==> src/rtl/conv_ctrl.sv <==
// Sequencing controller for the 3x3 convolution datapath: one start pulse clears the
// partial-sum SRAM, then streams every input channel through the line buffer.
module conv_ctrl #(
  parameter int IMG_W = 16,
  parameter int IMG_H = 16,
  parameter int IN_CH = 4
) (
  input  logic        clk,
  input  logic        reset,
  input  logic        start,
  input  logic [3:0]  bias_sel,
  output logic        input_sram_en,
  output logic [11:0] input_sram_rd_addr,
  output logic        lb_en,
  output logic        kernel_sram_en,
  output logic [8:0]  kernel_rd_addr,
  output logic        bias_sram_en,
  output logic [3:0]  bias_rd_addr,
  output logic        ps_sram_en,
  output logic        ps_sram_wr_en,
  output logic        ps_sram_rst_en,
  output logic [11:0] ps_sram_addr,
  output logic        out_valid,
  output logic [11:0] out_addr,
  output logic        busy,
  output logic        done,
  output logic [2:0]  state_dbg
);

  localparam int OW = IMG_W - 2;
  localparam int OH = IMG_H - 2;
  localparam logic [11:0] N_LAST   = 12'(OW * OH - 1);
  localparam logic [11:0] HW       = 12'(IMG_W * IMG_H);
  localparam logic [11:0] PIX_LAST = 12'(IMG_W * IMG_H - 1);
  localparam logic [11:0] COL_LAST = 12'(IMG_W - 1);
  localparam logic [8:0]  CH_LAST  = 9'(IN_CH - 1);

  localparam logic [2:0] S_IDLE   = 3'd0;
  localparam logic [2:0] S_CLEAR  = 3'd1;
  localparam logic [2:0] S_KLOAD  = 3'd2;
  localparam logic [2:0] S_STREAM = 3'd3;
  localparam logic [2:0] S_TAIL   = 3'd4;
  localparam logic [2:0] S_DONE   = 3'd5;

  logic [2:0]  state, nxt_state;
  logic [11:0] clr_cnt, nxt_clr;
  logic        ph, nxt_ph;
  logic [11:0] pix, nxt_pix;
  logic [11:0] row, nxt_row;
  logic [11:0] col, nxt_col;
  logic [8:0]  ch, nxt_ch;
  logic [11:0] ch_base, nxt_base;
  logic [11:0] win, nxt_win;
  logic [3:0]  bias_q, nxt_bias;

  logic        o_in_en, o_lb, o_k_en, o_b_en, o_ps_en, o_ps_wr, o_ps_rst, o_ov, o_busy, o_done;
  logic [11:0] o_in_addr, o_ps_addr, o_oaddr;
  logic [8:0]  o_k_addr;
  logic [3:0]  o_b_addr;
  logic        rd_now;

  assign state_dbg = state;
  // A PS read issued this cycle must be written back next cycle.
  assign rd_now = !ps_sram_en && !ps_sram_wr_en;

  always_comb begin
    nxt_state = state;
    nxt_clr   = clr_cnt;
    nxt_ph    = ph;
    nxt_pix   = pix;
    nxt_row   = row;
    nxt_col   = col;
    nxt_ch    = ch;
    nxt_base  = ch_base;
    nxt_win   = win;
    nxt_bias  = bias_q;
    case (state)
      S_IDLE: begin
        if (start) begin
          nxt_state = S_CLEAR;
          nxt_clr   = 12'd0;
          nxt_ph    = 1'b0;
          nxt_pix   = 12'd0;
          nxt_row   = 12'd0;
          nxt_col   = 12'd0;
          nxt_ch    = 9'd0;
          nxt_base  = 12'd0;
          nxt_win   = 12'd0;
          nxt_bias  = bias_sel;
        end
      end
      S_CLEAR: begin
        if (clr_cnt == N_LAST) nxt_state = S_KLOAD;
        else nxt_clr = clr_cnt + 12'd1;
      end
      S_KLOAD: begin
        nxt_state = S_STREAM;
        nxt_ph    = 1'b0;
        nxt_pix   = 12'd0;
        nxt_row   = 12'd0;
        nxt_col   = 12'd0;
        nxt_win   = 12'd0;
      end
      S_STREAM: begin
        if (!ph) begin
          nxt_ph = 1'b1;
        end else begin
          nxt_ph = 1'b0;
          if (row >= 12'd2 && col >= 12'd2) nxt_win = win + 12'd1;
          if (pix == PIX_LAST) begin
            nxt_state = S_TAIL;
          end else begin
            nxt_pix = pix + 12'd1;
            if (col == COL_LAST) begin
              nxt_col = 12'd0;
              nxt_row = row + 12'd1;
            end else begin
              nxt_col = col + 12'd1;
            end
          end
        end
      end
      S_TAIL: begin
        if (ch == CH_LAST) begin
          nxt_state = S_DONE;
        end else begin
          nxt_ch    = ch + 9'd1;
          nxt_base  = ch_base + HW;
          nxt_state = S_KLOAD;
        end
      end
      S_DONE:  nxt_state = S_IDLE;
      default: nxt_state = S_IDLE;
    endcase
  end

  // Outputs are decoded from the next-cycle state so they can be registered.
  always_comb begin
    o_in_en   = 1'b1;
    o_in_addr = input_sram_rd_addr;
    o_lb      = 1'b0;
    o_k_en    = 1'b1;
    o_k_addr  = kernel_rd_addr;
    o_b_en    = 1'b1;
    o_b_addr  = bias_rd_addr;
    o_ps_en   = 1'b1;
    o_ps_wr   = 1'b0;
    o_ps_rst  = 1'b0;
    o_ps_addr = ps_sram_addr;
    o_ov      = 1'b0;
    o_oaddr   = out_addr;
    o_busy    = (nxt_state != S_IDLE);
    o_done    = (nxt_state == S_DONE);
    case (nxt_state)
      S_IDLE: begin
        o_in_addr = 12'd0;
        o_k_addr  = 9'd0;
        o_b_addr  = 4'd0;
        o_ps_addr = 12'd0;
        o_oaddr   = 12'd0;
      end
      S_CLEAR: begin
        o_ps_en   = 1'b0;
        o_ps_wr   = 1'b1;
        o_ps_rst  = 1'b1;
        o_ps_addr = nxt_clr;
      end
      S_KLOAD: begin
        o_k_en   = 1'b0;
        o_k_addr = nxt_ch;
        if (nxt_ch == 9'd0) begin
          o_b_en   = 1'b0;
          o_b_addr = nxt_bias;
        end
      end
      S_STREAM: begin
        if (!nxt_ph) begin
          o_in_en   = 1'b0;
          o_in_addr = nxt_base + nxt_pix;
        end else begin
          o_lb = 1'b1;
          if (nxt_row >= 12'd2 && nxt_col >= 12'd2) begin
            o_ps_en   = 1'b0;
            o_ps_addr = nxt_win;
          end
        end
      end
      default: ;
    endcase
    if (rd_now && (nxt_state == S_STREAM || nxt_state == S_TAIL)) begin
      o_ps_en  = 1'b0;
      o_ps_wr  = 1'b1;
      o_ps_rst = 1'b0;
      if (nxt_ch == CH_LAST) begin
        o_ov    = 1'b1;
        o_oaddr = ps_sram_addr;
      end
    end
  end

  always_ff @(posedge clk) begin
    if (reset) begin
      state              <= S_IDLE;
      clr_cnt            <= 12'd0;
      ph                 <= 1'b0;
      pix                <= 12'd0;
      row                <= 12'd0;
      col                <= 12'd0;
      ch                 <= 9'd0;
      ch_base            <= 12'd0;
      win                <= 12'd0;
      bias_q             <= 4'd0;
      input_sram_en      <= 1'b1;
      input_sram_rd_addr <= 12'd0;
      lb_en              <= 1'b0;
      kernel_sram_en     <= 1'b1;
      kernel_rd_addr     <= 9'd0;
      bias_sram_en       <= 1'b1;
      bias_rd_addr       <= 4'd0;
      ps_sram_en         <= 1'b1;
      ps_sram_wr_en      <= 1'b0;
      ps_sram_rst_en     <= 1'b0;
      ps_sram_addr       <= 12'd0;
      out_valid          <= 1'b0;
      out_addr           <= 12'd0;
      busy               <= 1'b0;
      done               <= 1'b0;
    end else begin
      state              <= nxt_state;
      clr_cnt            <= nxt_clr;
      ph                 <= nxt_ph;
      pix                <= nxt_pix;
      row                <= nxt_row;
      col                <= nxt_col;
      ch                 <= nxt_ch;
      ch_base            <= nxt_base;
      win                <= nxt_win;
      bias_q             <= nxt_bias;
      input_sram_en      <= o_in_en;
      input_sram_rd_addr <= o_in_addr;
      lb_en              <= o_lb;
      kernel_sram_en     <= o_k_en;
      kernel_rd_addr     <= o_k_addr;
      bias_sram_en       <= o_b_en;
      bias_rd_addr       <= o_b_addr;
      ps_sram_en         <= o_ps_en;
      ps_sram_wr_en      <= o_ps_wr;
      ps_sram_rst_en     <= o_ps_rst;
      ps_sram_addr       <= o_ps_addr;
      out_valid          <= o_ov;
      out_addr           <= o_oaddr;
      busy               <= o_busy;
      done               <= o_done;
    end
  end

endmodule

==> config.mk <==
export PLATFORM = asap7
export DESIGN_NAME = conv_ctrl
export DESIGN_NICKNAME = d
export VERILOG_FILES = /design/src/rtl/conv_ctrl.sv
export SDC_FILE = /design/constraint.sdc
export NUM_CORES = 1
export LEC_CHECK = 0
export ABC_AREA = 1
export BUFFER_PORTS_ARGS = -buffer_cell BUFx2_ASAP7_75t_R
export CAP_MARGIN = 20
export CORE_MARGIN = 1
export CORE_UTILIZATION = 30
export CORNER = WC
export CTS_CLUSTER_DIAMETER = 10
export DETAILED_ROUTE_END_ITERATION = 6
export PLACE_DENSITY_LB_ADDON = 0.25
export SYNTH_ARGS = -nofsm -noshare
export SYNTH_HDL_FRONTEND = slang
export SYNTH_SLANG_ARGS = --single-unit
==> constraint.sdc <==
# times in ps, capacitances in fF
create_clock -name clk -period 2580 [get_ports clk]
set_input_delay 258 -clock clk [delete_from_list [all_inputs] [get_ports clk]]
set_output_delay 258 -clock clk [all_outputs]
set_load 0.5 [all_outputs]
==> asap7_excerpts/config.mk <==
# Some lines of asap7/config.mk
# A value set with ?= is a default, which the design's own settings replace.
export DONT_USE_CELLS          = *x1p*_ASAP7* *xp*_ASAP7*
export DONT_USE_CELLS          += SDF* ICG*
export IO_PLACER_H             ?= M4
export IO_PLACER_V             ?= M5
export MIN_ROUTING_LAYER       ?= M2
export MIN_CLK_ROUTING_LAYER   ?= M4
export MAX_ROUTING_LAYER       ?= M7
==> asap7_excerpts/tech.lef <==
# Some lines of asap7/lef/asap7_tech_1x_201209.lef
LAYER M1
  TYPE ROUTING ;
  DIRECTION VERTICAL ;
  PITCH 0.036 ;
  WIDTH 0.018 ;
END M1
LAYER M2
  TYPE ROUTING ;
  DIRECTION HORIZONTAL ;
  WIDTH 0.018 ;
  PITCH 0.045 0.036 ;
END M2
LAYER M3
  TYPE ROUTING ;
  DIRECTION VERTICAL ;
  PITCH 0.036 ;
  WIDTH 0.018 ;
END M3
LAYER M4
  TYPE ROUTING ;
  DIRECTION HORIZONTAL ;
  PITCH 0.048 ;
  WIDTH 0.024 ;
END M4
LAYER M5
  TYPE ROUTING ;
  DIRECTION VERTICAL ;
  PITCH 0.048 ;
  WIDTH 0.024 ;
END M5
LAYER M6
  TYPE ROUTING ;
  DIRECTION HORIZONTAL ;
  PITCH 0.064 ;
  WIDTH 0.032 ;
END M6
LAYER M7
  TYPE ROUTING ;
  DIRECTION VERTICAL ;
  PITCH 0.064 ;
  WIDTH 0.032 ;
  TYPE ROUTING ;
  DIRECTION VERTICAL ;
END M7
# Some lines of asap7/lef/asap7sc7p5t_28_R_1x_220121a.lef
SITE asap7sc7p5t
  CLASS CORE ;
  SIZE 0.054 BY 0.270 ;
END asap7sc7p5t
==> asap7_excerpts/setRC.tcl <==
# Some lines of asap7/setRC.tcl
# Resistance in kohm and capacitance in fF, per um of wire. Final timing uses extracted values instead.
set_layer_rc -layer M2 -resistance 4.62311E-02 -capacitance 1.84542E-01
set_layer_rc -layer M3 -resistance 3.63251E-02 -capacitance 1.53955E-01
set_layer_rc -layer M4 -resistance 2.03083E-02 -capacitance 1.89434E-01
set_layer_rc -layer M5 -resistance 1.93005E-02 -capacitance 1.71593E-01
set_layer_rc -layer M6 -resistance 1.18619E-02 -capacitance 1.76146E-01
set_layer_rc -layer M7 -resistance 1.25311E-02 -capacitance 1.47030E-01
set_wire_rc -signal -resistance 3.23151E-02 -capacitance 1.73323E-01
set_wire_rc -clock -resistance 5.13971E-02 -capacitance 1.44549E-01
==> asap7_excerpts/cells.lib <==
/* An excerpt, not the whole library; the values are those that the flow read. It holds, for a
   selection of cell families, the type with the most instances after synthesis of run 1. Some cells
   of the worst setup path after layout of run 1 are included. Delay tables are given for some arcs
   of that path. Further tables are examples, with their first few index points only. All files have
   the units and conditions of the first. Other cells, attributes and tables are omitted. */
/* asap7/lib/NLDM/asap7sc7p5t_INVBUF_RVT_SS_nldm_220122.lib.gz */
library (asap7sc7p5t_INVBUF_RVT_SS_nldm_211120) {
  delay_model : table_lookup;
  capacitive_load_unit (1,ff);
  leakage_power_unit : "1pW";
  time_unit : "1ps";
  voltage_unit : "1V";
  input_threshold_pct_fall : 50;
  input_threshold_pct_rise : 50;
  nom_temperature : 100;
  nom_voltage : 0.63;
  output_threshold_pct_fall : 50;
  output_threshold_pct_rise : 50;
  slew_lower_threshold_pct_fall : 10;
  slew_lower_threshold_pct_rise : 10;
  slew_upper_threshold_pct_fall : 90;
  slew_upper_threshold_pct_rise : 90;
  operating_conditions (PVT_0P63V_100C) {
    process : 1;
    temperature : 100;
    voltage : 0.63;
  }
  lu_table_template (delay_template_7x7_x1) {
    variable_1 : input_net_transition;
    variable_2 : total_output_net_capacitance;
  }
  cell (INVx1_ASAP7_75t_R) {
    area : 0.04374;
    leakage_power () {
      value : 707.158;
    }
    pin (Y) {
      direction : output;
      function : "!A";
    }
    pin (A) {
      direction : input;
      capacitance : 0.578766;
    }
  }
  cell (INVx4_ASAP7_75t_R) {
    area : 0.08748;
    pin (Y) {
      direction : output;
      function : "!A";
      timing () {
        related_pin : "A";
        timing_sense : negative_unate;
        timing_type : combinational;
        cell_rise (delay_template_7x7_x1) {
          index_1 ("5, 10, 20, 40, 80, 160, 320");
          index_2 ("2.88, 5.76, 11.52, 23.04, 46.08, 92.16, 184.32");
          values ( \
            "9.30112, 14.0842, 23.317, 41.8386, 78.8539, 152.86, 300.86", \
            "11.1185, 15.8046, 25.1258, 43.6477, 80.6309, 154.612, 302.613", \
            "14.5135, 19.4828, 28.7898, 47.4417, 84.4313, 158.437, 306.26", \
            "19.2144, 26.0585, 36.3191, 54.8211, 92.11, 166.13, 314.061", \
            "25.3503, 34.9555, 49.2317, 70.1159, 106.984, 180.638, 328.333", \
            "33.1468, 46.2314, 66.203, 95.5096, 137.691, 211.106, 358.591", \
            "42.8763, 61.0605, 88.4635, 128.598, 187.184, 272.361, 420.526" \
          );
        }
      }
    }
    pin (A) {
      direction : input;
      capacitance : 2.17094;
    }
  }
}
/* asap7/lib/NLDM/asap7sc7p5t_SEQ_RVT_SS_nldm_220123.lib */
library (asap7sc7p5t_SEQ_RVT_SS_nldm_220123) {
  power_lut_template (passive_power_template_7x1) {
    variable_1 : input_transition_time;
  }
  cell (DFFHQNx1_ASAP7_75t_R) {
    area : 0.2916;
    leakage_power () {
      value : 3148.24;
    }
    pin (QN) {
      direction : output;
      function : "IQN";
    }
    pin (CLK) {
      direction : input;
      capacitance : 0.446638;
      internal_power () {
        when : "(!D * !QN)";
        fall_power (passive_power_template_7x1) {
          index_1 ("5, 10, 20");
          values ( \
            "0.451302, 0.449199, 0.445102" \
          );
        }
      }
    }
    pin (D) {
      direction : input;
      capacitance : 0.524726;
    }
    ff (IQN,IQNN) {
      clocked_on : "CLK";
      next_state : "!D";
    }
  }
}
/* asap7/lib/NLDM/asap7sc7p5t_SIMPLE_RVT_SS_nldm_211120.lib.gz */
library (asap7sc7p5t_SIMPLE_RVT_SS_nldm_211120) {
  lu_table_template (delay_template_7x7_x1) {
    variable_1 : input_net_transition;
    variable_2 : total_output_net_capacitance;
  }
  power_lut_template (power_template_7x7_x1) {
    variable_1 : input_transition_time;
    variable_2 : total_output_net_capacitance;
  }
  cell (NAND2x1_ASAP7_75t_R) {
    area : 0.08748;
    leakage_power () {
      value : 1019.9;
    }
    pin (Y) {
      direction : output;
      function : "(!A) + (!B)";
      timing () {
        related_pin : "B";
        timing_sense : negative_unate;
        timing_type : combinational;
        cell_fall (delay_template_7x7_x1) {
          index_1 ("5, 10, 20, 40, 80, 160, 320");
          index_2 ("0.72, 1.44, 2.88, 5.76, 11.52, 23.04, 46.08");
          values ( \
            "9.04854, 12.295, 18.7377, 31.3295, 56.5121, 106.926, 207.685", \
            "10.6959, 13.9157, 20.2713, 32.9274, 58.1465, 108.504, 209.284", \
            "13.6523, 17.3212, 23.6727, 36.3268, 61.5266, 111.892, 212.49", \
            "17.6222, 22.6604, 30.5918, 43.5317, 68.4885, 118.522, 219.377", \
            "22.5577, 29.4689, 40.4363, 56.6554, 82.4762, 132.469, 232.882", \
            "28.3729, 38.0318, 53.0942, 75.6394, 108.877, 159.779, 261.03", \
            "34.65, 47.8183, 68.7592, 99.8869, 144.873, 213.552, 318.866" \
          );
        }
      }
    }
    pin (A) {
      direction : input;
      capacitance : 0.924899;
    }
    pin (B) {
      direction : input;
      capacitance : 0.924444;
    }
  }
  cell (NOR2x1_ASAP7_75t_R) {
    area : 0.08748;
    leakage_power () {
      value : 1352.53;
    }
    pin (Y) {
      direction : output;
      function : "(!A * !B)";
      internal_power () {
        related_pin : "B";
        rise_power (power_template_7x7_x1) {
          index_1 ("5, 10, 20");
          index_2 ("0.72, 1.44");
          values ( \
            "0.179063, 0.181669", \
            "0.174262, 0.177388", \
            "0.170389, 0.172932" \
          );
        }
      }
    }
    pin (A) {
      direction : input;
      capacitance : 0.940205;
    }
    pin (B) {
      direction : input;
      capacitance : 0.955654;
    }
  }
}
* Word level (Yosys, flattened, before mapping)
Index checks and enable logic that the tools add are counted.
** Storage, ports and cells
- Register bits :: 148
- Bits of input ports :: 7
- Output and inout bits :: 62
- Logic and storage cells :: 138
** Operators by class
- Add/subtract/negate cells :: 8
- Magnitude comparators :: 4
- Equality and inequality tests :: 18
- Multiplexer cells :: 59
- Bitwise logic cells :: 3
- Reduce and logical (&&, ||, !) cells :: 21
** Operator list (count)
- 2-to-1 mux 12 bit :: 24
- case mux 12 bit (3 select lines) :: 5
- case mux 12 bit (2 select lines) :: 3
- adder 12 x 1 -> 12 bit (second input constant) :: 5
- >= comparator 12 x 2 -> 1 bit (second input constant) :: 4
- case mux 9 bit (2 select lines) :: 2
- == test 12 x 8 -> 1 bit (second input constant) :: 2
- == test 9 x 2 -> 1 bit (second input constant) :: 2
- 2-to-1 mux 9 bit :: 2
- 2-to-1 mux 3 bit :: 5
- case mux 3 bit (5 select lines) :: 1
- adder 12 bit :: 1
- adder 12 x 9 -> 12 bit (second input constant) :: 1
- == test 12 x 4 -> 1 bit (second input constant) :: 1
- == test 3 x 2 -> 1 bit (second input constant) :: 4
- 2-to-1 mux 4 bit :: 3
- 2-to-1 mux 1 bit :: 11
- adder 9 x 1 -> 9 bit (second input constant) :: 1
- == test 3 bit (second input constant) :: 3
- zero test 9 bit :: 1
- != test 2 bit (second input constant) :: 4
- case mux 4 bit (2 select lines) :: 1
- OR reduction 2 bit :: 4
- == test 3 x 1 -> 1 bit (second input constant) :: 2
- other kinds (11) :: 21

* Depth between registers and ports, before layout
Gate-level depths: netlist of run 1.
- Depth in word-level cells :: 11
- Mapped depth :: 21
- Gate-level depth less buffers :: 18

* Worst setup path before layout of run 1
OpenSTA, ideal clock, no wires.
- Kind :: in2reg
- From :: input start
- To :: register input_sram_rd_addr[7]
- Library setup time :: 29.9 ps
- Arrival :: 905.9 ps
- Required time :: 2550.1 ps
- Path slack :: 1644.2 ps
- Stages :: 18
- Path buffers :: 2
- Cell sequence :: INVx1 -> NAND2x2 -> NAND2x2 -> INVx1 -> BUFx3 -> OA21x2 -> OA21x2 -> OR3x1 -> BUFx2 -> FAx1 -> FAx1 -> INVx1 -> NAND2x1 -> OAI21x1 -> AOI21x1 -> AND2x2 -> OR3x1 -> AOI21x1
** Between the ends
- Word-level cells in the longest chain between the ends :: 5
- Elaborated cells between the ends (all ways) :: 16
- Classes of those cells :: 1 x add/sub; 2 x eq/ne; 10 x mux; 3 x reduce/logical
** Ends and longest elaborated chain
- start, declared :: RTL line 10 : input logic start,
- 2-to-1 mux 12 bit or 2-to-1 mux 3 bit (tied branches) :: RTL line 79 : if (start) begin
- case mux 12 bit (3 select lines), or another cell as far along :: RTL line 77 : case (state)
- adder 12 bit, or another cell as far along :: RTL line 179 : o_in_addr = nxt_base + nxt_pix;
- 2-to-1 mux 12 bit, or another cell as far along :: RTL line 177 : if (!nxt_ph) begin
- case mux 12 bit (2 select lines) or AND reduction 2 bit (tied branches)
- end signal, assigned :: RTL line 240 : input_sram_rd_addr <= o_in_addr;
- end, declared :: RTL line 13 : output logic [11:0] input_sram_rd_addr,
Several ways; a longest one is shown, not always the timed one. The select of a mux whose other input is x is not followed.
A chain may end at the register's enable or synchronous reset.

* Worst setup path in the final report of run 1
- From :: register state[0] (netlist: state_dbg[0])
- To :: register input_sram_rd_addr[7]
** Between the ends
- Word-level cells in the longest chain between the ends :: 6
- Elaborated cells between the ends (all ways) :: 21
- Classes of those cells :: 1 x add/sub; 6 x eq/ne; 10 x mux; 4 x reduce/logical
** Ends and longest elaborated chain
- start, declared :: RTL line 45 : logic [2:0] state, nxt_state;
- start signal, assigned :: RTL line 229 : state <= nxt_state;
- parallel branches: the longest is 6 deep, another holds adder 12 bit
Several ways; the timed one is not identified. The select of a mux whose other input is x is not followed.

* The excerpt's cells in the synthesized netlist of run 1
** Instances and area
- INVx1 :: count 178, area of all instances 7.786 sq um
- NOR2x1 :: count 150, area of all instances 13.122 sq um
- DFFHQNx1 :: count 148, area of all instances 43.157 sq um
- NAND2x1 :: count 109, area of all instances 9.535 sq um
- INVx4 :: count 1, area of all instances 0.087 sq um
- types not in the excerpt (34) :: count 567, area of all instances 59.968 sq um
- total :: count 1153, area of all instances 133.655 sq um

* Worst setup path after layout of run 1, arc by arc
Loads are pin plus wire capacitance. Wire resistance can move a delay away from a plain table lookup.
** Launch
- Kind :: reg2reg
- Launch clock arrival :: 128.4 ps
** Arc by arc
- DFFHQNx1 :: pins CLK -> QN, transitions rise -> fall, wire delay to the input 0.0 ps, input transition 25.2 ps, fanout 8, load 7.58 fF, arc delay 126.2 ps
- INVx4 :: pins A -> Y, transitions fall -> rise, wire delay to the input 0.4 ps, input transition 102.1 ps, fanout 5, load 3.71 fF, arc delay 30.4 ps
- AND3x1 :: pins A -> Y, transitions rise -> rise, wire delay to the input 0.2 ps, input transition 38.8 ps, fanout 1, load 0.61 fF, arc delay 41.0 ps
- BUFx2 :: pins A -> Y, transitions rise -> rise, wire delay to the input 0.0 ps, input transition 19.7 ps, fanout 25, load 27.93 fF, arc delay 111.8 ps
- INVx2 :: pins A -> Y, transitions rise -> fall, wire delay to the input 6.5 ps, input transition 218.6 ps, fanout 24, load 27.98 fF, arc delay 147.7 ps
- AOI211x1 :: pins C -> Y, transitions fall -> rise, wire delay to the input 3.9 ps, input transition 188.2 ps, fanout 5, load 4.43 fF, arc delay 97.6 ps
- NAND2x1 :: pins B -> Y, transitions rise -> fall, wire delay to the input 0.8 ps, input transition 144.7 ps, fanout 1, load 0.62 fF, arc delay 26.0 ps
- OA21x2 :: pins B -> Y, transitions fall -> fall, wire delay to the input 0.0 ps, input transition 34.0 ps, fanout 3, load 2.54 fF, arc delay 38.6 ps
- OR3x1 :: pins A -> Y, transitions fall -> fall, wire delay to the input 0.3 ps, input transition 24.7 ps, fanout 2, load 2.71 fF, arc delay 57.8 ps
- FAx1 :: pins CI -> CON, transitions fall -> rise, wire delay to the input 0.3 ps, input transition 40.6 ps, fanout 3, load 3.04 fF, arc delay 68.5 ps
- FAx1 :: pins CI -> CON, transitions rise -> fall, wire delay to the input 0.2 ps, input transition 116.4 ps, fanout 3, load 2.29 fF, arc delay 68.1 ps
- INVx1 :: pins A -> Y, transitions fall -> rise, wire delay to the input 0.1 ps, input transition 80.0 ps, fanout 2, load 2.34 fF, arc delay 44.6 ps
- NAND2x1 :: pins A -> Y, transitions rise -> fall, wire delay to the input 0.2 ps, input transition 54.5 ps, fanout 1, load 0.97 fF, arc delay 21.7 ps
- OAI21x1 :: pins A2 -> Y, transitions fall -> rise, wire delay to the input 0.1 ps, input transition 19.4 ps, fanout 2, load 1.82 fF, arc delay 25.8 ps
- AOI21x1 :: pins A2 -> Y, transitions rise -> fall, wire delay to the input 0.1 ps, input transition 42.8 ps, fanout 4, load 3.79 fF, arc delay 34.1 ps
- AND2x2 :: pins B -> Y, transitions fall -> fall, wire delay to the input 0.3 ps, input transition 46.7 ps, fanout 1, load 0.65 fF, arc delay 40.2 ps
- OR3x1 :: pins A -> Y, transitions fall -> fall, wire delay to the input 0.1 ps, input transition 12.1 ps, fanout 1, load 0.99 fF, arc delay 43.5 ps
- AOI21x1 :: pins A2 -> Y, transitions fall -> rise, wire delay to the input 0.1 ps, input transition 23.9 ps, fanout 1, load 0.60 fF, arc delay 18.7 ps
** End of the path
- Arrival :: 1184.7 ps
- Required time :: 2677.7 ps
- Path slack :: 1493.1 ps

==> results of run 1 <==
[worst max path at each step]
stage | from | end | slack (ps) | depth (start not counted)
2_1_floorplan | start | input_sram_rd_addr[7] | 1644 | 18
3_3_place_gp | state_dbg[0] | input_sram_rd_addr[7] | 1531 | 17
6_report | state_dbg[0] | input_sram_rd_addr[7] | 1493 | 17
3_5_place_dp | state_dbg[0] | input_sram_rd_addr[7] | 1509 | 17
5_1_grt | state_dbg[0] | input_sram_rd_addr[7] | 1449 | 17
4_1_cts | state_dbg[0] | input_sram_rd_addr[7] | 1498 | 17
[critical path, cell delays in order (launching register included)]
cell and delay (ps):
DFFHQNx1_ASAP7_75t_R 126, INVx4_ASAP7_75t_R 30, AND3x1_ASAP7_75t_R 41, BUFx2_ASAP7_75t_R 112, INVx2_ASAP7_75t_R 148, AOI211x1_ASAP7_75t_R 98, NAND2x1_ASAP7_75t_R 26, OA21x2_ASAP7_75t_R 39
OR3x1_ASAP7_75t_R 58, FAx1_ASAP7_75t_R 69, FAx1_ASAP7_75t_R 68, INVx1_ASAP7_75t_R 45, NAND2x1_ASAP7_75t_R 22, OAI21x1_ASAP7_75t_R 26, AOI21x1_ASAP7_75t_R 34, AND2x2_ASAP7_75t_R 40
OR3x1_ASAP7_75t_R 44, AOI21x1_ASAP7_75t_R 19
[sequential cells by signal (all words and copies together) (netlist names), 9 cells and up]
signal              cells
out_addr               12
ch_base                12
win                    12
pix                    12
row                    12
col                    12
clr_cnt                12
input_sram_rd_addr     12
ch                      9
kernel_rd_addr          9
ps_sram_addr           12
[cell usage after synthesis (3+ instances only)]
cell / n
AND4x1_ASAP7_75t_R: 3
OAI21x1_ASAP7_75t_R: 69
AND3x1_ASAP7_75t_R: 63
BUFx3_ASAP7_75t_R: 11
AO32x1_ASAP7_75t_R: 13
NAND2x2_ASAP7_75t_R: 5
INVx1_ASAP7_75t_R: 178
NOR2x1_ASAP7_75t_R: 150
DFFHQNx1_ASAP7_75t_R: 148
AOI211x1_ASAP7_75t_R: 4
BUFx2_ASAP7_75t_R: 43
NAND3x1_ASAP7_75t_R: 25
OA21x2_ASAP7_75t_R: 22
OR3x1_ASAP7_75t_R: 21
NAND2x1_ASAP7_75t_R: 109
AND2x2_ASAP7_75t_R: 76
INVx2_ASAP7_75t_R: 5
OR4x1_ASAP7_75t_R: 3
NOR3x1_ASAP7_75t_R: 10
XOR2x2_ASAP7_75t_R: 15
AOI21x1_ASAP7_75t_R: 83
XNOR2x2_ASAP7_75t_R: 3
OAI22x1_ASAP7_75t_R: 4
AO21x1_ASAP7_75t_R: 69
[report_power, final]
part | internal [W] | switching, W | leakage [nW]
logic | 0.00000191 | 0.00000503 | 1390
clock network | 0.0000358 | 0.0000221 | 123
registers | 0.0000539 | 0.000000240 | 376
[through the flow]
step | hold WS (ps) | setup slack [ps] | total power (W)
2_1_floorplan | 86.6 | 1644 | 0.0000637
3_3_place_gp | 88.4 | 1531 | 0.0000648
3_5_place_dp | 88.6 | 1509 | 0.0000648
4_1_cts | 89.2 | 1498 | 0.000122
5_1_grt | 93.0 | 1449 | 0.000124
6_report | 88.6 | 1493 | 0.000121
[cells in the final DEF (no fill, tap or decap), types with 18 or more instances in the layout]
| master | count |
|---|---|
| AOI21x1_ASAP7_75t_R | 83 |
| INVx1_ASAP7_75t_R | 177 |
| AND3x1_ASAP7_75t_R | 63 |
| OAI21x1_ASAP7_75t_R | 69 |
| BUFx10_ASAP7_75t_R | 18 |
| AND2x2_ASAP7_75t_R | 76 |
| NOR2x1_ASAP7_75t_R | 150 |
| OA21x2_ASAP7_75t_R | 22 |
| BUFx2_ASAP7_75t_R | 73 |
| OR3x1_ASAP7_75t_R | 21 |
| DFFHQNx1_ASAP7_75t_R | 148 |
| NAND3x1_ASAP7_75t_R | 25 |
| NAND2x1_ASAP7_75t_R | 109 |
| AO21x1_ASAP7_75t_R | 69 |
[cells by family (layout without fill, tap and decap cells)]
group | after synthesis | after routing | share of synthesized area
compound gates | 273 | 273 | 0.226
xor+xnor | 18 | 18 | 0.0216
fa+ha+maj | 3 | 3 | 0.00404
buf+inv | 240 | 289 | 0.0937
flops | 148 | 148 | 0.323
simple gates | 471 | 471 | 0.332
[per-layer routing]
metal,track usage,up-vias,wire (µm)
M5,0.0145,0,47
M4,0.0159,49,142
M2,0.151,4959,1230
M1,-,3751,-
M7,0,-,0
M6,0,0,0
M3,0.124,280,1300
[layout make-up]
class,count,area share
clock inverter,6,0.00391
tap,154,0.0309
sequential,148,0.297
timing repair buffer,73,0.0374
multi-input combinational,765,0.537
clock buffer,26,0.0376
inverter,184,0.0563
==> flow_summary.json, run 1 <==
{
  "run_status": "finished with violations",
  "post_layout_nonfiller_instances": 1356,
  "post_cts_resized": 0,
  "tritoncts": "done",
  "ctsLongestPathBuffers": 2,
  "mappedNetlistNets": 1162,
  "groute.usage.overall": 0.0629,
  "filler_cell_count": 2121,
  "ir_drop_mv": 0.577,
  "wl_per_cell_um": 2.01,
  "floorplan.die.width_um": 23.1,
  "synth_top_cells_by_area": "DFFHQNx1_ASAP7_75t_R (32%), NOR2x1_ASAP7_75t_R (9.8%), AOI21x1_ASAP7_75t_R (7.2%), NAND2x1_ASAP7_75t_R (7.1%), OAI21x1_ASAP7_75t_R (6.0%)",
  "worst_ep_arrival_time_ps": 1185,
  "cellLeakagePower_nw": 1890,
  "layout.area.seq_um2": 43.2,
  "cts.clk_slew.worst_paths_ps": 25,
  "ios": 69,
  "antenna_violating_nets_post_route": 0,
  "regToRegStartpoint": "state_dbg[0]",
  "dp_hpwl_um": 2040,
  "cts_root_buffer": "BUFx4_ASAP7_75t_R",
  "cell_type_contributing_the_most_total_cell_area_after_synthesis": "DFFHQNx1_ASAP7_75t_R",
  "clock_skew_ps": 8.55,
  "die_area_um2": 534,
  "grt_max_degree": 63,
  "die_y_um": 23.1,
  "detail_route.drc_violations": 0,
  "detailedRoute.firstIterationViolations": 167,
  "worst_pin_slew_ps": 339,
  "globalplace.congestion": 0.539,
  "setup_viol": 0,
  "drt_wl_total_um": 2730,
  "r2r-end": "input_sram_rd_addr[7]",
  "cp_data_required_time_ps": 2678,
  "post-cts-setup-buffers": 0,
  "starting_density_of_the_core": 0.305,
  "synth_flop_cell": "DFFHQNx1_ASAP7_75t_R",
  "core_area_um2": 438,
  "clock.fmax_mhz": 920,
  "row_count": 77,
  "cap_violations": 0,
  "timing.hold.worst_path_depth": 2,
  "netlist_instances": 1153,
  "critical_path.max_fanout": 25,
  "reg2reg_setup_slack_ps": 1493,
  "syn_avg_cell_area_um2": 0.116,
  "tritoncts_num_sinks": 148,
  "cts-htree-levels": 4,
  "synth_warnings": 1,
  "final_hold_viol_count": 0,
  "number_of_global_route_vias_before_repair": 8271,
  "post_synth_num_cell_types": 39,
  "worstRegToRegCells": 17,
  "synth-seq-cells": 148,
  "insertion_delay_ps": 128,
  "timing.critical_path.to_type": "register",
  "grt-ovfl-total": 0,
  "grt_setup_unrepaired": "false",
  "cellPowerDensity_nw_per_um2": 832,
  "multi_input_comb_area_um2": 78.0,
  "failing_checks": "max-slew violations",
  "critPathKind": "reg -> reg",
  "placed_cell_area_um2": 139,
  "stdcell_area_um2": 145,
  "period_share": 0.421,
  "n_antenna_cell": 0,
  "buffers_added_on_ports": 68,
  "dr_total_vias": 9039,
  "min_period_ps": 1087,
  "maxSlewHeadroom": -0.0578,
  "cts-hold-fix-buffers": 0,
  "synth_top_area_frac": 0.323,
  "fin_nets": 1198,
  "area_growth_pct": 8.69,
  "type_of_origin_of_the_critical_path": "register",
  "ys_async_sr_fraction": 0,
  "sequential_fraction_of_the_synthesis_area": 0.323,
  "grt_pass1_wl_um": 4300,
  "final_util": 0.332,
  "slew_viol_final": 18,
  "cts-buffers-inserted": 17,
  "drtPass1Iterations": 4,
  "min_delay_worst_endpoint": "ch_base[5]",
  "holdCritPathClass": "reg -> reg",
  "mappedNetlistArea_um2": 134,
  "layout-drive-gt1-share": 0.202,
  "hold_start": "ch_base[5]",
  "totalNegativeSetupSlack_ps": 0,
  "route.detailed.vias_per_inst": 6.67,
  "placedCellCount": 1324
}
No activity file was read; power rests on OpenSTA's default activity.
==> run 2: changes to the inputs <==
Clock period 2580 ps to 1010 ps, I/O delays scaled along.
==> flow_summary.json, run 2 (synthesized netlist as in run 1, its figures left out) <==
{
  "starting_density_of_the_core": 0.305,
  "filler_cell_count": 2103,
  "type_of_origin_of_the_critical_path": "register",
  "wl_per_cell_um": 2.00,
  "route.detailed.vias_per_inst": 6.62,
  "period_share": 0.835,
  "fin_nets": 1204,
  "cts-hold-fix-buffers": 0,
  "cts.clk_slew.worst_paths_ps": 25,
  "area_growth_pct": 8.44,
  "clock.fmax_mhz": 1190,
  "dp_hpwl_um": 2030,
  "antenna_violating_nets_post_route": 0,
  "multi_input_comb_area_um2": 78.0,
  "ctsLongestPathBuffers": 2,
  "holdCritPathClass": "in -> reg",
  "buffers_added_on_ports": 68,
  "mostFrequentLayoutCells": "INVx1_ASAP7_75t_R (177), NOR2x1_ASAP7_75t_R (150), DFFHQNx1_ASAP7_75t_R (148)",
  "post_cts_resized": 0,
  "layout-drive-gt1-share": 0.206,
  "setup_viol": 0,
  "groute.usage.overall": 0.0630,
  "stdcell_area_um2": 145,
  "detailedRoute.firstIterationViolations": 128,
  "grt-ovfl-total": 0,
  "grt_pass1_wl_um": 4290,
  "tritoncts": "done",
  "cp_data_required_time_ps": 1107,
  "grt_max_degree": 43,
  "dr_total_vias": 9016,
  "final_hold_viol_count": 0,
  "cts_root_buffer": "BUFx4_ASAP7_75t_R",
  "grt_setup_unrepaired": "false",
  "totalNegativeSetupSlack_ps": 0,
  "worst_pin_slew_ps": 224,
  "worst_ep_arrival_time_ps": 940,
  "row_count": 77,
  "detail_route.drc_violations": 0,
  "critPathKind": "reg -> reg",
  "placed_cell_area_um2": 140,
  "maxSlewHeadroom": 0.299,
  "ios": 69,
  "run_status": "complete, no violations",
  "post-cts-setup-buffers": 0,
  "slew_viol_final": 0,
  "drt_wl_total_um": 2730,
  "cts-buffers-inserted": 17,
  "globalplace.congestion": 0.553,
  "min_period_ps": 843,
  "critical_path.max_fanout": 10,
  "tritoncts_num_sinks": 148,
  "ir_drop_mv": 1.07,
  "clock_skew_ps": 9.46,
  "drtPass1Iterations": 3,
  "cts-htree-levels": 4,
  "number_of_global_route_vias_before_repair": 8320,
  "timing.critical_path.to_type": "register",
  "floorplan.die.width_um": 23.1,
  "die_y_um": 23.1,
  "core_area_um2": 438,
  "cellPowerDensity_nw_per_um2": 2000,
  "layout.area.seq_um2": 43.2,
  "insertion_delay_ps": 129,
  "die_area_um2": 534,
  "cellLeakagePower_nw": 1880,
  "cap_violations": 0,
  "n_antenna_cell": 0,
  "layout_commonest_cell": "INVx1_ASAP7_75t_R"
}
run 2: cell count changes in the layout (fill, tap and decap cells not counted), sizes merged:
cell	previous run	this run
BUF	99	106
INV	190	189
run 2: layer usage:
metal / wire (µm) / up-vias / GRT usage
M5: 51 / 2 / 0.0155
M1: - / 3763 / -
M2: 1240 / 4904 / 0.154
M4: 153 / 48 / 0.0153
M7: 0 / - / 0
M3: 1280 / 299 / 0.122
M6: 0 / 0 / 0
run 2: stage by stage:
| step | hold slack (ps) | power, W | setup slack (ps) | utilization | cells |
|---|---|---|---|---|---|
| after floorplan | 86.6 | 0.000160 | 154 | - | 1153 |
| after global placement | 88.6 | 0.000163 | 189 | 0.319 | 1330 |
| after detailed placement | 88.9 | 0.000163 | 178 | 0.319 | 1330 |
| after CTS | 19.0 | 0.000293 | 169 | 0.331 | 1362 |
| after global routing | 17.7 | 0.000298 | 132 | 0.331 | 1362 |
| final | 26.6 | 0.000290 | 167 | 0.331 | 1362 |
run 2: layout make-up:
| type | count | share of cell area |
|---|---|---|
| multi-input cells | 765 | 0.538 |
| well taps | 154 | 0.0310 |
| repair buffers | 79 | 0.0405 |
| clock inverters | 5 | 0.00282 |
| clock buffers | 27 | 0.0335 |
| inverters | 184 | 0.0564 |
| flip-flops and latches | 148 | 0.298 |
run 2: where the power goes:
part	internal [W]	switching [W]	total, W
clock	0.0000778	0.0000537	0.000132
combinational	0.00000499	0.0000130	0.0000194
sequential	0.000138	0.000000605	0.000139
total	0.000221	0.0000673	0.000290
run 2: worst paths after layout:
kind / start / to / slack, ps / depth (start not counted)
setup / recovery: state_dbg[0] / input_sram_rd_addr[7] / 167 / 16
hold / removal: start / ch_base[0] / 27 / 3
setup reg to reg: state_dbg[0] / input_sram_rd_addr[7] / 167 / 16
hold reg to reg: ch_base[4] / ch_base[4] / 89 / 2
run 2: critical path, stage by stage (launching register included):
cell and delay (ps):
DFFHQNx1_ASAP7_75t_R 125, INVx4_ASAP7_75t_R 29, AND3x1_ASAP7_75t_R 51, INVx2_ASAP7_75t_R 41
AOI211x1_ASAP7_75t_R 71, NAND2x1_ASAP7_75t_R 25, OA21x2_ASAP7_75t_R 37, OR3x1_ASAP7_75t_R 57
FAx1_ASAP7_75t_R 72, FAx1_ASAP7_75t_R 71, INVx1_ASAP7_75t_R 45, NAND2x1_ASAP7_75t_R 21
OAI21x1_ASAP7_75t_R 26, AOI21x1_ASAP7_75t_R 34, AND2x2_ASAP7_75t_R 40, OR3x1_ASAP7_75t_R 43
AOI21x1_ASAP7_75t_R 19
==> run 3: changes to the inputs <==
Clock period 1010 ps to 710 ps, I/O delays scaled along.
==> flow_summary.json, run 3 (synthesized netlist as in run 1, its figures left out) <==
{
  "ir_drop_mv": 1.60,
  "antenna_violating_nets_post_route": 0,
  "layout.area.seq_um2": 43.2,
  "wl_per_cell_um": 1.94,
  "ctsLongestPathBuffers": 2,
  "setup.worst_path.start": "state_dbg[0]",
  "placed_cell_area_um2": 144,
  "grt-ovfl-total": 0,
  "clock_skew_ps": 8.13,
  "slew_viol_final": 0,
  "cap_violations": 0,
  "tritoncts_num_sinks": 148,
  "type_of_origin_of_the_critical_path": "register",
  "worst_ep_arrival_time_ps": 799,
  "filler_cell_count": 2085,
  "stdcell_area_um2": 152,
  "fin_nets": 1272,
  "final_hold_viol_count": 0,
  "regToRegStartpoint": "state_dbg[0]",
  "core_area_um2": 438,
  "tritoncts": "done",
  "maxSlewHeadroom": 0.363,
  "ios": 69,
  "grt_setup_unrepaired": "true",
  "final.setup.worst_slack_ps": 16.1,
  "post_layout_nonfiller_instances": 1430,
  "cellPowerDensity_nw_per_um2": 3000,
  "die_y_um": 23.1,
  "buffers_added_on_ports": 68,
  "min_period_ps": 694,
  "run_status": "complete, no violations",
  "worst_pin_slew_ps": 204,
  "row_count": 77,
  "die_area_um2": 534,
  "cts-buffers-inserted": 17,
  "cts.clk_slew.worst_paths_ps": 25,
  "critical_path.max_fanout": 11,
  "cts_root_buffer": "BUFx4_ASAP7_75t_R",
  "placedCellCount": 1381,
  "multi_input_comb_area_um2": 78.3,
  "starting_density_of_the_core": 0.305,
  "area_growth_pct": 13.8,
  "critPathKind": "reg -> reg",
  "dp_hpwl_um": 2100,
  "timing.critical_path.to_type": "register",
  "detail_route.drc_violations": 0,
  "floorplan.die.width_um": 23.1,
  "crit_buf_inv": 5,
  "drtPass1Iterations": 2,
  "setup_viol": 0,
  "insertion_delay_ps": 128,
  "worst_path_max_delay_cell": "DFFHQNx1_ASAP7_75t_R",
  "clock.fmax_mhz": 1440,
  "hold_start": "reset",
  "globalplace.congestion": 0.557,
  "layout-drive-gt1-share": 0.252,
  "n_antenna_cell": 0,
  "critical_path.top_delay_family": "simple AND/OR/NAND/NOR gates",
  "groute.usage.overall": 0.0636,
  "drt_wl_total_um": 2780,
  "layout_commonest_cell": "INVx1_ASAP7_75t_R",
  "period_share": 0.977,
  "detailedRoute.firstIterationViolations": 166,
  "grt_max_degree": 54,
  "route.detailed.vias_per_inst": 6.54,
  "mostFrequentLayoutCells": "INVx1_ASAP7_75t_R (176), NOR2x1_ASAP7_75t_R (149), DFFHQNx1_ASAP7_75t_R (148)",
  "holdCritPathClass": "in -> reg",
  "slowest_delay_ps": 97,
  "cp_data_required_time_ps": 815,
  "cellLeakagePower_nw": 2050,
  "grt_pass1_wl_um": 4330,
  "cp_cell_instances": "BUFx3, BUFx2, BUFx2, AND3x1, INVx1, NOR2x1, OR4x1, NOR2x1, OR3x1, BUFx3, AND2x2, AO21x1, AND2x2",
  "number_of_global_route_vias_before_repair": 8516,
  "pre_cts_slack_ps": 1.85,
  "dr_total_vias": 9351,
  "cts-htree-levels": 4
}
[run 3: cell types whose count changed in the layout (fill, tap and decap cells not counted), moves of 2 or more]
cell	before	now
AND3x1_ASAP7_75t_R	63	61
BUFx2_ASAP7_75t_R	79	133
BUFx24_ASAP7_75t_R	1	5
BUFx3_ASAP7_75t_R	2	8
BUFx4f_ASAP7_75t_R	3	1
BUFx5_ASAP7_75t_R	2	4
BUFx6f_ASAP7_75t_R	0	4
[run 3: repair_timing]
action                                  in CTS  in global routing
setup buffers                                2                 10
gates cloned                                 0                  0
endpoints found under the hold margin        5                  0
pin swaps                                    1                  8
gates resized for setup                      1                  5
hold buffers                                 5                  0
endpoints found under the setup margin       2                 35
[run 3: per-layer routing]
metal,GRT usage,vias up,wire length (µm)
M1,-,3898,-
M5,0.0149,0,51
M7,0,-,0
M2,0.153,5064,1240
M3,0.126,335,1340
M4,0.0148,54,151
M6,0,0,0
[run 3: power by group]
group	internal (W)	switching (W)	leakage, nW	total [W]
clock	0.000149	0.0000801	138	0.000229
combinational	0.00000891	0.0000194	1540	0.0000299
sequential	0.000196	0.000000633	376	0.000197
[run 3: through the flow]
stage	utilization	setup TNS [ps]	total power [W]	hold slack (ps)
global route	0.347	-39.4	0.000468	2.47
CTS	0.345	0	0.000461	2.48
finish	0.347	0	0.000456	10.7
floorplan	-	-530	0.000227	86.6
global placement	0.329	0	0.000233	88.5
detailed placement	0.329	0	0.000233	88.8
[run 3: final timing paths]
kind                      endpoint  slack [ps]  cells past startpoint
max          input_sram_rd_addr[2]          16                     13
min                      out_valid          11                      2
max reg2reg  input_sram_rd_addr[2]          16                     13
min reg2reg             ch_base[7]          89                      2
[run 3: final cells by class]
type / instances / area share
multi-input cells: 765 / 0.515
flip-flops and latches: 148 / 0.284
repair buffers: 147 / 0.0743
inverters: 184 / 0.0541
clock buffers: 27 / 0.0409
well taps: 154 / 0.0295
clock inverters: 5 / 0.00288
